### src/rtl/instr_mem_fetch_if.sv
// -----------------------------------------------------------------------------
// instr_mem_fetch_if
//   Bundle of the program-load, sequencing and decoded-fetch signals of
//   instr_mem_fetch. clk and rst stay plain ports on the module.
//
//   master : the controller side (loads memory, starts/stalls/jumps, consumes
//            the decoded fields)
//   slave  : the fetch unit itself
//
//   Signals
//     wr_en / wr_addr / wr_data   program memory write port
//     start / start_addr          begin fetching at start_addr
//     stall                       freeze fetch and outputs
//     jump_en / jump_addr         redirect the PC
//     Addr1 / Addr2 / Control / Word   registered instruction fields
//     pc_out                      address of the instruction on the outputs
//     valid                       outputs hold a newly fetched instruction
//     halted                      fetch unit is in HALT
//     parity_err                  only when IMEM_PARITY_EN is defined
// -----------------------------------------------------------------------------
interface instr_mem_fetch_if #(
  parameter int ADDR_W  = 4,
  parameter int INSTR_W = 16,
  parameter int REG_W   = 4,
  parameter int CTRL_W  = 4,
  parameter int WORD_W  = 8
);
  logic               wr_en;
  logic [ADDR_W-1:0]  wr_addr;
  logic [INSTR_W-1:0] wr_data;
  logic               start;
  logic [ADDR_W-1:0]  start_addr;
  logic               stall;
  logic               jump_en;
  logic [ADDR_W-1:0]  jump_addr;

  logic [REG_W-1:0]   Addr1;
  logic [REG_W-1:0]   Addr2;
  logic [CTRL_W-1:0]  Control;
  logic [WORD_W-1:0]  Word;
  logic [ADDR_W-1:0]  pc_out;
  logic               valid;
  logic               halted;
`ifdef IMEM_PARITY_EN
  logic               parity_err;
`endif

  modport master (
    output wr_en, wr_addr, wr_data, start, start_addr, stall, jump_en, jump_addr,
    input  Addr1, Addr2, Control, Word, pc_out, valid, halted
`ifdef IMEM_PARITY_EN
    , input parity_err
`endif
  );

  modport slave (
    input  wr_en, wr_addr, wr_data, start, start_addr, stall, jump_en, jump_addr,
    output Addr1, Addr2, Control, Word, pc_out, valid, halted
`ifdef IMEM_PARITY_EN
    , output parity_err
`endif
  );
endinterface

### src/rtl/instr_mem_fetch.sv
// -----------------------------------------------------------------------------
// instr_mem_fetch
//   Instruction store with a program counter, a run/halt sequencer and a
//   registered decode of the Addr1 / Addr2 / Control / Word fields.
//
//   Ports
//     clk  : rising-edge clock
//     rst  : synchronous, active-high reset (memory contents are kept)
//     bus  : instr_mem_fetch_if.slave (write port, start/stall/jump controls,
//            decoded fields, pc_out, valid, halted)
//
//   Optional build macro
//     IMEM_PARITY_EN : store an even-parity bit per word, present parity_err
//                      with each fetch and halt on a parity mismatch.
//
//   Timing: pc -> outputs is one cycle. An instruction whose Control equals
//   HALT_OP (or that fails parity) is shown with valid=1; the first unstalled
//   edge after that enters HALT, drops valid and stops fetching.
// -----------------------------------------------------------------------------
module instr_mem_fetch #(
  parameter int               ADDR_W  = 4,
  parameter int               INSTR_W = 16,
  parameter int               REG_W   = 4,
  parameter int               CTRL_W  = 4,
  parameter int               WORD_W  = 8,
  parameter logic [CTRL_W-1:0] HALT_OP = CTRL_W'(4'hF)
) (
  input logic              clk,
  input logic              rst,
  instr_mem_fetch_if.slave bus
);

  localparam int DEPTH = 1 << ADDR_W;

  typedef enum logic [1:0] {
    S_IDLE = 2'd0,
    S_RUN  = 2'd1,
    S_HALT = 2'd2
  } state_t;

  state_t r_state;
  state_t w_state_nxt;

  logic [INSTR_W-1:0] r_mem [DEPTH];

  logic [ADDR_W-1:0]  r_pc;
  logic [ADDR_W-1:0]  r_pc_out;
  logic [REG_W-1:0]   r_addr1;
  logic [REG_W-1:0]   r_addr2;
  logic [CTRL_W-1:0]  r_control;
  logic [WORD_W-1:0]  r_word;
  logic               r_valid;

  logic [INSTR_W-1:0] w_rd_instr;
  logic               w_stop;        // instruction on the outputs ends the run
  logic               w_load_start;  // load pc from start_addr
  logic               w_fetch;       // register mem[pc] and advance pc
  logic               w_drop_valid;  // leaving RUN: no fetch, valid falls
  logic               w_jump_only;   // stalled: only the pc follows a jump

  // Read-first: this asynchronous read sees the array before any write
  // committed on the same edge.
  assign w_rd_instr = r_mem[r_pc];

  // Bits above the decoded fields are not used by the decode itself.
  logic w_unused_hi;
  assign w_unused_hi = ^w_rd_instr;

`ifdef IMEM_PARITY_EN
  logic r_par [DEPTH];
  logic r_parity_err;
  logic w_rd_perr;

  // Stored even-parity bit versus parity recomputed from the fetched word.
  assign w_rd_perr = r_par[r_pc] ^ (^w_rd_instr);
  assign w_stop    = r_valid && ((r_control == HALT_OP) || r_parity_err);
`else
  assign w_stop    = r_valid && (r_control == HALT_OP);
`endif

  // ---------------------------------------------------------------------------
  // Program memory: written in every state, including during rst.
  // ---------------------------------------------------------------------------
  always_ff @(posedge clk) begin
    // NOTE: the array has no reset branch on purpose; rst must not erase the
    // loaded program, and a resettable array could not map onto RAM.
    if (bus.wr_en) begin
      r_mem[bus.wr_addr] <= bus.wr_data;
`ifdef IMEM_PARITY_EN
      r_par[bus.wr_addr] <= ^bus.wr_data;
`endif
    end
  end

  // ---------------------------------------------------------------------------
  // FSM: state register
  // ---------------------------------------------------------------------------
  always_ff @(posedge clk) begin
    // NOTE: non-blocking assignments keep every register sampling the
    // pre-edge value of every other register, independent of block order.
    if (rst) begin
      r_state <= S_IDLE;
    end else begin
      r_state <= w_state_nxt;
    end
  end

  // ---------------------------------------------------------------------------
  // FSM: next-state logic
  // ---------------------------------------------------------------------------
  always_comb begin
    // NOTE: assigning a default first means no path leaves w_state_nxt
    // unassigned, so no latch is inferred.
    w_state_nxt = r_state;
    unique case (r_state)
      S_IDLE, S_HALT: if (bus.start) w_state_nxt = S_RUN;
      S_RUN:          if (!bus.start && !bus.stall && w_stop) w_state_nxt = S_HALT;
      default:        w_state_nxt = S_IDLE;
    endcase
  end

  // ---------------------------------------------------------------------------
  // FSM: output (datapath control) logic
  // start beats stall and jump; stall beats the halt decision, so a halting
  // instruction stays presented until stall drops.
  // ---------------------------------------------------------------------------
  always_comb begin
    w_load_start = 1'b0;
    w_fetch      = 1'b0;
    w_drop_valid = 1'b0;
    w_jump_only  = 1'b0;
    unique case (r_state)
      S_IDLE, S_HALT: w_load_start = bus.start;
      S_RUN: begin
        if (bus.start)      w_load_start = 1'b1;
        else if (bus.stall) w_jump_only  = bus.jump_en;
        else if (w_stop)    w_drop_valid = 1'b1;
        else                w_fetch      = 1'b1;
      end
      default: ;
    endcase
  end

  // ---------------------------------------------------------------------------
  // Datapath: program counter and registered fetch
  // ---------------------------------------------------------------------------
  always_ff @(posedge clk) begin
    if (rst) begin
      r_pc      <= '0;
      r_pc_out  <= '0;
      r_addr1   <= '0;
      r_addr2   <= '0;
      r_control <= '0;
      r_word    <= '0;
      r_valid   <= 1'b0;
`ifdef IMEM_PARITY_EN
      r_parity_err <= 1'b0;
`endif
    end else if (w_load_start) begin
      r_pc    <= bus.start_addr;
      r_valid <= 1'b0;
    end else if (w_fetch) begin
      r_addr1   <= w_rd_instr[2*REG_W+CTRL_W-1 -: REG_W];
      r_addr2   <= w_rd_instr[REG_W+CTRL_W-1   -: REG_W];
      r_control <= w_rd_instr[CTRL_W-1:0];
      r_word    <= w_rd_instr[WORD_W-1:0];
      r_pc_out  <= r_pc;
      r_valid   <= 1'b1;
`ifdef IMEM_PARITY_EN
      r_parity_err <= w_rd_perr;
`endif
      // Jump wins over increment; the increment wraps at the address width.
      r_pc <= bus.jump_en ? bus.jump_addr : r_pc + ADDR_W'(1);
    end else if (w_drop_valid) begin
      r_valid <= 1'b0;
    end else if (w_jump_only) begin
      r_pc <= bus.jump_addr;
    end
  end

  assign bus.Addr1   = r_addr1;
  assign bus.Addr2   = r_addr2;
  assign bus.Control = r_control;
  assign bus.Word    = r_word;
  assign bus.pc_out  = r_pc_out;
  assign bus.valid   = r_valid;
  assign bus.halted  = (r_state == S_HALT);
`ifdef IMEM_PARITY_EN
  assign bus.parity_err = r_parity_err;
`endif

endmodule

### src/flat_wrapper.sv
// flat-port wrapper written by rule: the top's interface ports become plain ports
module instr_mem_fetch_flat 
#(
  parameter int               ADDR_W  = 4,
  parameter int               INSTR_W = 16,
  parameter int               REG_W   = 4,
  parameter int               CTRL_W  = 4,
  parameter int               WORD_W  = 8,
  parameter logic [CTRL_W-1:0] HALT_OP = CTRL_W'(4'hF)
)
  (clk, rst, bus_wr_en, bus_wr_addr, bus_wr_data, bus_start, bus_start_addr, bus_stall, bus_jump_en, bus_jump_addr, bus_Addr1, bus_Addr2, bus_Control, bus_Word, bus_pc_out, bus_valid, bus_halted);
  instr_mem_fetch_if #(.ADDR_W(ADDR_W), .INSTR_W(INSTR_W), .REG_W(REG_W), .CTRL_W(CTRL_W), .WORD_W(WORD_W)) bus_i ();
  input logic clk;
  input logic rst;
  input wire logic [$bits(bus_i.wr_en)-1:0] bus_wr_en;
  input wire logic [$bits(bus_i.wr_addr)-1:0] bus_wr_addr;
  input wire logic [$bits(bus_i.wr_data)-1:0] bus_wr_data;
  input wire logic [$bits(bus_i.start)-1:0] bus_start;
  input wire logic [$bits(bus_i.start_addr)-1:0] bus_start_addr;
  input wire logic [$bits(bus_i.stall)-1:0] bus_stall;
  input wire logic [$bits(bus_i.jump_en)-1:0] bus_jump_en;
  input wire logic [$bits(bus_i.jump_addr)-1:0] bus_jump_addr;
  output wire logic [$bits(bus_i.Addr1)-1:0] bus_Addr1;
  output wire logic [$bits(bus_i.Addr2)-1:0] bus_Addr2;
  output wire logic [$bits(bus_i.Control)-1:0] bus_Control;
  output wire logic [$bits(bus_i.Word)-1:0] bus_Word;
  output wire logic [$bits(bus_i.pc_out)-1:0] bus_pc_out;
  output wire logic [$bits(bus_i.valid)-1:0] bus_valid;
  output wire logic [$bits(bus_i.halted)-1:0] bus_halted;
  assign bus_i.wr_en = bus_wr_en;
  assign bus_i.wr_addr = bus_wr_addr;
  assign bus_i.wr_data = bus_wr_data;
  assign bus_i.start = bus_start;
  assign bus_i.start_addr = bus_start_addr;
  assign bus_i.stall = bus_stall;
  assign bus_i.jump_en = bus_jump_en;
  assign bus_i.jump_addr = bus_jump_addr;
  assign bus_Addr1 = bus_i.Addr1;
  assign bus_Addr2 = bus_i.Addr2;
  assign bus_Control = bus_i.Control;
  assign bus_Word = bus_i.Word;
  assign bus_pc_out = bus_i.pc_out;
  assign bus_valid = bus_i.valid;
  assign bus_halted = bus_i.halted;
  instr_mem_fetch #(.ADDR_W(ADDR_W), .INSTR_W(INSTR_W), .REG_W(REG_W), .CTRL_W(CTRL_W), .WORD_W(WORD_W), .HALT_OP(HALT_OP)) u_core (.clk(clk), .rst(rst), .bus(bus_i));
endmodule
### config.mk
export PLATFORM = asap7
export DESIGN_NAME = instr_mem_fetch_flat
export DESIGN_NICKNAME = d
export VERILOG_FILES = /design/src/rtl/instr_mem_fetch_if.sv /design/src/rtl/instr_mem_fetch.sv /design/src/flat_wrapper.sv
export SDC_FILE = /design/constraint.sdc
export NUM_CORES = 1
export LEC_CHECK = 0
export CAP_MARGIN = 20
export CORE_ASPECT_RATIO = 1.4
export CORE_MARGIN = 1
export CORE_UTILIZATION = 30
export CORNER = BC
export DETAILED_ROUTE_END_ITERATION = 10
export DONT_BUFFER_PORTS = 1
export PLACE_DENSITY = 0.53
export RECOVER_POWER = 50
export SLEW_MARGIN = 20
export SYNTH_ARGS = -nofsm -noshare
export SYNTH_HDL_FRONTEND = slang
export SYNTH_SLANG_ARGS = --single-unit
### constraint.sdc
# times in ps, capacitances in fF
create_clock -name clk -period 265 [get_ports clk]
set_input_delay 39.75 -clock clk [delete_from_list [all_inputs] [get_ports clk]]
set_output_delay 39.75 -clock clk [all_outputs]
set_load 10 [all_outputs]
==> metrics.cfg, run 1 <==
[route]
vias = 9651
wl_m3_um = 1670
drt_iter0_drc = 209
m4WireLength_um = 153
drc = 0
first_pass_iters = 3
wl_per_cell_um = 2.32
via_per_inst = 7.04
wl_m2_um = 1270
antenna_left = 0
wl_um = 3180

[timing]
hold_violations = 0
fin_worst_skew_ps = 5.22
drv_slew = 0
worst_pin_slew_ps = 128
maxSlewHeadroom_pct = 60.1
rsz0062_at_grt = no
fmax_mhz = 4180
finalSetupViolCount = 0
finalSetupTns_ps = 0
period_needed_ps = 239
post-route-period-util_pct = 90.2

[synthesis]
yosys.cell_count.top_type = DFFHQNx1
synthFlopType = DFFHQNx1
synth_area_um2 = 150
async_flop_share_pct = 0
yosys-top-cells-count = DFFHQNx1, NAND2x1, INVx1
syn_nets = 1244
yosysTopAreaCellShare_pct = 42.6
syn_inst = 1210
synth.area.top_cells = DFFHQNx1, NAND2x1, OA211x2, AO21x1, OA21x2
yosysWarnings = 1
synth.avg_cell_area_um2 = 0.124
yosysTopAreaCell = DFFHQNx1
synth_seq_cells = 219
synth.distinct_cells = 25
yosysSeqAreaShare_pct = 42.6

[worst_setup_path]
critPathKind = reg -> reg
worstPathArrival_ps = 294
crit_path_end_kind = register
critPathLaunchType = register
crit_fanout = 60
required_ps = 320

[floorplan]
die_w_um = 20.9
die_h_um = 28.5
std_cell_rows = 97
ios = 60
start_util_pct = 30.4
core_area_um2 = 494
dieArea_um2 = 595

[status]
status = complete, no violations

[clock_network]
cts_resized = 0
cts.sinks = 219
postCtsHoldBufs = 21
numCtsBuffers = 13
clk_path_buf_depth = 3
path_clk_slew_ps = 14
cts_setup_buffers = 0
clockRootBuffer = BUFx8
insertion_delay_ps = 63
cts-htree-levels = 1
cts_tree = built

[grt]
grt_pass1_vias = 8647
grt_max_degree = 61
grt_use_total_pct = 6.37
grt_overflow = 0
grt_pass1_wl_um = 4780

[placed_design]
place_congestion = 0.549
io_buffers = 0
placed_cells = 1325
dp_hpwl_um = 2030

[power_and_ir_drop]
p_leak_nw = 95.7
p_per_area_mw_per_mm2 = 23900
vdd_drop_max_mv = 6.42

[final_layout]
layout-drive-gt1-share_pct = 26.2
fin_nets = 1203
fill_cells = 2358
diodes = 0
syn_to_final_growth_pct = 4.75
final_cells = 1370

[worst_hold_path]
hold_path.class = in -> reg

[flow_run]
drv_cap = 0

kinds of logic (layout without fill, tap and decap cells):
group / count (synthesis) / after routing / share of synthesized area (%)
and+or+nand+nor: 397 / 397 / 23.3
AOI/OAI and AO/OA: 351 / 351 / 24.5
buffers and inverters: 241 / 207 / 9.38
DFF: 219 / 219 / 42.6
xor gates and xnor gates: 2 / 2 / 0.214
layer usage:
| layer | vias to the layer above | share of wire (%) | track usage [%] |
|---|---|---|---|
| M6 | 0 | 0 | 0 |
| M2 | 5401 | 40 | 13.7 |
| M7 | - | 0 | 0 |
| M4 | 46 | 4.8 | 1.09 |
| M1 | 3922 | - | - |
| M3 | 282 | 53 | 14.4 |
| M5 | 0 | 2.6 | 1.49 |
cells in the final DEF (no fill, tap or decap), drive strengths merged, types with 2 or more instances in the layout:
cell type	n
DFFHQN	219
AO33	2
OAI21	2
AND4	11
NOR2	89
AND3	40
AO21	125
NAND2	180
AOI21	5
XNOR2	2
AND2	8
AND5	2
OR3	63
OR2	2
INV	132
BUF	75
OA21	101
OA211	106
OA31	8
registers in the layout, indices dropped and copies added, names as in the netlist, named ones only:
register	cells
u_core.bus.Addr1	4
u_core.bus.Addr2	3
u_core.bus.Control	3
u_core.bus.Word	2
u_core.bus.pc_out	4
u_core.bus.valid	1
u_core.r_mem	192
u_core.r_pc	4
u_core.r_state	2
cell type report:
cell class / instances / area, µm² / share of cell area (%)
inverter: 129 / 5.64 / 3.59
clock buffer: 19 / 4.26 / 2.71
sequential: 219 / 63.9 / 40.7
tap: 194 / 5.66 / 3.60
clock inverter: 3 / 0.365 / 0.232
timing repair buffer: 56 / 5.25 / 3.34
multi-input combinational: 750 / 72.1 / 45.9
worst max-delay path, stage by stage, from the launching register on:
cell      delay (ps)
DFFHQNx3          64
BUFx24            31
NAND2x1           18
OA211x2           21
OR3x1             16
AND3x1            23
OA31x2            22
through the flow:
step | power (W) | hold WS (ps) | utilization [%] | area [µm²] | worst slack (ps)
after global routing | 0.00387 | 1.61 | 31.8 | 157 | 18.8
after detailed placement | 0.00288 | 37.5 | 30.6 | 151 | 41.6
after global placement | 0.00288 | 37.4 | 30.6 | 151 | 41.8
after floorplan | 0.00282 | 43.3 | - | 150 | 74.6
after CTS | 0.00378 | 0.159 | 31.9 | 157 | 42.5
final | 0.00376 | 5.30 | 31.8 | 157 | 25.9
final timing paths:
check	from	end	slack (ps)	cells past startpoint
max	register	u_core.bus.Addr2[0]$_SDFFE_PP0P_	26	6
min	bus_wr_addr[3]	u_core.r_mem[0][7]$_DFFE_PP_	5	3
max reg2reg	register	u_core.bus.Addr2[0]$_SDFFE_PP0P_	26	6
min reg2reg	u_core.r_mem[9][0]$_DFFE_PP_	u_core.r_mem[9][0]$_DFFE_PP_	45	2
power by group:
| part | internal [W] | total (W) | switching (W) |
|---|---|---|---|
| sequential | 0.00168 | 0.00187 | 0.000191 |
| clock | 0.000444 | 0.000893 | 0.000449 |
| combinational | 0.000556 | 0.000991 | 0.000435 |
| total | 0.00268 | 0.00376 | 0.00107 |
No activity file was read; power rests on OpenSTA's default activity.
==> inputs of run 2 (changes only) <==
- CELL_PAD_IN_SITES_DETAIL_PLACEMENT: not set -> 2
- CELL_PAD_IN_SITES_GLOBAL_PLACEMENT: not set -> 2
- PLACE_DENSITY: 0.53 -> 0.69
==> metrics.cfg, run 2 (synthesized netlist as in run 1, its figures left out) <==
[grt]
grt_pass1_wl_um = 5270
grt_overflow = 0
grt_use_total_pct = 7.02
grt_max_degree = 65
grt_pass1_vias = 9556

[timing]
drv_slew = 0
fmax_mhz = 4440
fin_worst_skew_ps = 4.56
period_needed_ps = 225
maxSlewHeadroom_pct = 58.5
rsz0062_at_grt = no
finalSetupViolCount = 0
post-route-period-util_pct = 84.9
hold_violations = 0
finalSetupTns_ps = 0
worst_pin_slew_ps = 133

[floorplan]
ios = 60
std_cell_rows = 97
die_h_um = 28.5
die_w_um = 20.9
dieArea_um2 = 595
start_util_pct = 30.4
core_area_um2 = 494

[clock_network]
clk_path_buf_depth = 3
insertion_delay_ps = 63
cts_tree = built
cts.sinks = 219
postCtsHoldBufs = 21
numCtsBuffers = 14
path_clk_slew_ps = 13
cts_setup_buffers = 0
cts-htree-levels = 1
clockRootBuffer = BUFx8
cts_resized = 0

[final_layout]
final_common_cell = DFFHQNx1
layout_common_cells = DFFHQNx1, NAND2x1, INVx1
final_util_pct = 32.1
fin_area_um2 = 158
fill_cells = 2701
largest_register_ffs = 192
largest-register = u_core.r_mem
final_cells = 1371
fin_nets = 1204
syn_to_final_growth_pct = 5.61
layout-drive-gt1-share_pct = 26.3
diodes = 0

[route]
wl_per_cell_um = 2.53
antenna_left = 0
first_pass_iters = 4
drc = 0
vias = 9797
drt_iter0_drc = 200
wl_um = 3460
via_per_inst = 7.15

[placed_design]
place_area_um2 = 151
dp_hpwl_um = 2260
io_buffers = 0
place_congestion = 0.556
placed_cells = 1327

[power_and_ir_drop]
p_total_w = 0.00394
clkPwrFrac_pct = 27.0
p_per_area_mw_per_mm2 = 24900
switching_share_pct = 27.9
internal_power_w = 0.00284
vdd_drop_max_mv = 6.58
p_seq_share_pct = 47.6
p_leak_nw = 96.9
p_sw_w = 0.00110
comb_power_share_pct = 25.4

[worst_setup_path]
required_ps = 319
critPathLaunchType = register
crit_fanout = 64
crit_path_end_kind = register
worstPathArrival_ps = 279
critPathKind = reg -> reg

[flow_run]
drv_cap = 0

[worst_hold_path]
hold_path.class = in -> reg

[status]
status = complete, no violations

## run 2: worst paths after layout
path	startpoint	depth (start not counted)	end	slack, ps
hold / removal	bus_jump_addr[0]	2	register	5
setup reg to reg	register	6	u_core.bus.Word[7]$_SDFFE_PP0P_	40
setup / recovery	register	6	u_core.bus.Word[7]$_SDFFE_PP0P_	40
hold reg to reg	u_core.r_mem[9][3]$_DFFE_PP_	2	u_core.r_mem[9][3]$_DFFE_PP_	45
## run 2: layout make-up
class / instances / area, µm² / share of cell area [%]
Tap cell: 194 / 5.66 / 3.57
Inverter: 129 / 5.64 / 3.56
Sequential cell: 219 / 63.9 / 40.3
Timing Repair Buffer: 56 / 5.15 / 3.25
Multi-Input combinational cell: 750 / 72.1 / 45.5
Clock inverter: 1 / 0.350 / 0.221
Clock buffer: 22 / 5.66 / 3.57
## run 2: critical path: stages (launching register included)
cell      delay, ps
DFFHQNx3         56
BUFx6f           26
NAND2x1          22
OA211x2          22
OR3x1            14
AND3x1           20
OA31x2           20
## run 2: power by group through the flow
stage	clock, W	combinational, W	sequential (W)
floorplan	0	0.000919	0.00190
global placement	0	0.000966	0.00191
detailed placement	0	0.000976	0.00192
CTS	0.00108	0.00101	0.00188
global route	0.00111	0.00105	0.00189
finish	0.00106	0.00100	0.00188
## run 2: through the flow
| stage | hold slack (ps) | worst slack (ps) |
|---|---|---|
| 6_report | 4.73 | 40.0 |
| 3_3_place_gp | 37.3 | 53.8 |
| 4_1_cts | 1.26 | 51.4 |
| 3_5_place_dp | 37.5 | 55.7 |
| 2_1_floorplan | 43.3 | 74.6 |
| 5_1_grt | 1.41 | 36.4 |
## run 2: layer usage
layer	vias to the layer above	GRT usage, %	routed length (µm)
M7	-	0	0
M6	0	0	0
M5	0	1.20	64
M4	49	1.11	147
M3	220	16.4	1880
M2	5604	14.8	1370
M1	3924	-	-
==> inputs of run 3 (changes only) <==
- clock period: 265 -> 230 ps (I/O delays scaled with it)
==> metrics.cfg, run 3 (synthesized netlist as in run 1, its figures left out) <==
[clock_network]
path_clk_slew_ps = 17
postCtsHoldBufs = 26
cts_tree = built
cts_setup_buffers = 0
numCtsBuffers = 13
cts.sinks = 219
cts_resized = 0
clockRootBuffer = BUFx8
cts-htree-levels = 1
clk_path_buf_depth = 3
insertion_delay_ps = 65

[placed_design]
placed_cells = 1335
place_area_um2 = 152
io_buffers = 0
place_congestion = 0.551
dp_hpwl_um = 2310

[timing]
fmax_mhz = 4650
post-route-period-util_pct = 93.4
fin_worst_skew_ps = 5.73
hold_violations = 0
finalSetupViolCount = 0
period_needed_ps = 215
drv_slew = 0
maxSlewHeadroom_pct = 59.8
worst_pin_slew_ps = 129
finalSetupTns_ps = 0
rsz0062_at_grt = no

[worst_setup_path]
critPathKind = reg -> reg
worstPathCellList = OR5x1 > OR2x2 > AO21x1 > OA211x2 > AO33x2 > BUFx2
critPathLaunchType = register
crit_buf_inv = 1
crit_path_end_kind = register
slowest_delay_ps = 46
crit_fanout = 5
critPathTopFamily = compound AO/OA/AOI/OAI gates
worstPathArrival_ps = 272
crit_path_top_delay_cell = OR5x1
required_ps = 287

[power_and_ir_drop]
vdd_drop_max_mv = 7.45
p_total_w = 0.00444
p_per_area_mw_per_mm2 = 28000
p_leak_nw = 97.1

[route]
drc = 0
vias = 9800
drt_iter0_drc = 211
antenna_left = 0
via_per_inst = 7.09
wl_per_cell_um = 2.50
first_pass_iters = 4
wl_um = 3460

[status]
status = complete, no violations

[final_layout]
final_cells = 1383
largest-register = u_core.r_mem
syn_to_final_growth_pct = 5.72
fin_nets = 1216
final_common_cell = DFFHQNx1
fin_area_um2 = 159
multiInputGateArea_um2 = 72.1
diodes = 0
largest_register_ffs = 192
layout-drive-gt1-share_pct = 27.0
layout_common_cells = DFFHQNx1, NAND2x1, INVx1
fill_cells = 2687
seqCellArea_um2 = 63.9
final_util_pct = 32.1

[grt]
use_m4_pct = 1.03
grtUsagem3_pct = 16.7
grt_pass1_vias = 9647
grt_max_degree = 41
grtUsagem2_pct = 14.3
grt_overflow = 0
grt-busiest-layer = M3
grt_use_total_pct = 6.99
grt_pass1_wl_um = 5250

[floorplan]
start_util_pct = 30.4
core_area_um2 = 494
std_cell_rows = 97
die_h_um = 28.5
ios = 60
dieArea_um2 = 595
die_w_um = 20.9

[flow_run]
drv_cap = 0

[worst_hold_path]
hold_path.class = in -> reg

[run 3: changes by cell type in the layout (fill, tap and decap cells not counted)]
cell / delta
BUFx3: +3
BUFx4f: -2
BUFx2: +8
BUFx16f: -2
INVx8: +1
BUFx6f: +5
INVx5: +1
CKINVDCx10: -1
BUFx24: -1
[run 3: cell type report]
type                            instances  share of cell area [%]
Tap cell                              194                    3.57
Multi-Input combinational cell        750                    45.4
Clock buffer                           20                    3.11
Clock inverter                          2                   0.156
Inverter                              129                    3.56
Sequential cell                       219                    40.3
Timing Repair Buffer                   69                    3.87
[run 3: metrics by stage]
| stage | setup slack, ps | hold slack (ps) |
|---|---|---|
| finish | 15.1 | 1.60 |
| CTS | 17.2 | 1.51 |
| detailed placement | 15.1 | 32.0 |
| global placement | 15.4 | 32.2 |
| global route | 9.70 | 0.728 |
| floorplan | 39.6 | 38.1 |
[run 3: final timing paths]
check | from | endpoint | slack [ps] | cells past startpoint
max | u_core.bus.Word[3]$_SDFFE_PP0P_ | register | 15 | 6
min | bus_jump_addr[1] | u_core.r_pc[1]$_SDFFE_PP0P_ | 2 | 2
max reg2reg | u_core.bus.Word[3]$_SDFFE_PP0P_ | register | 15 | 6
min reg2reg | u_core.r_mem[5][2]$_DFFE_PP_ | u_core.r_mem[5][2]$_DFFE_PP_ | 45 | 2
[run 3: layer usage]
layer  up-vias  wire length (µm)
M1        3948                 -
M2        5556              1340
M3         237              1900
M4          55               144
M5           2                72
M6           2                 0
M7           -                 2
[run 3: report_power, final]
part	total, W	switching [W]	internal, W
Clock	0.00112	0.000518	0.000602
Sequential	0.00216	0.000225	0.00194
Combinational	0.00115	0.000511	0.000644
Total	0.00444	0.00125	0.00318
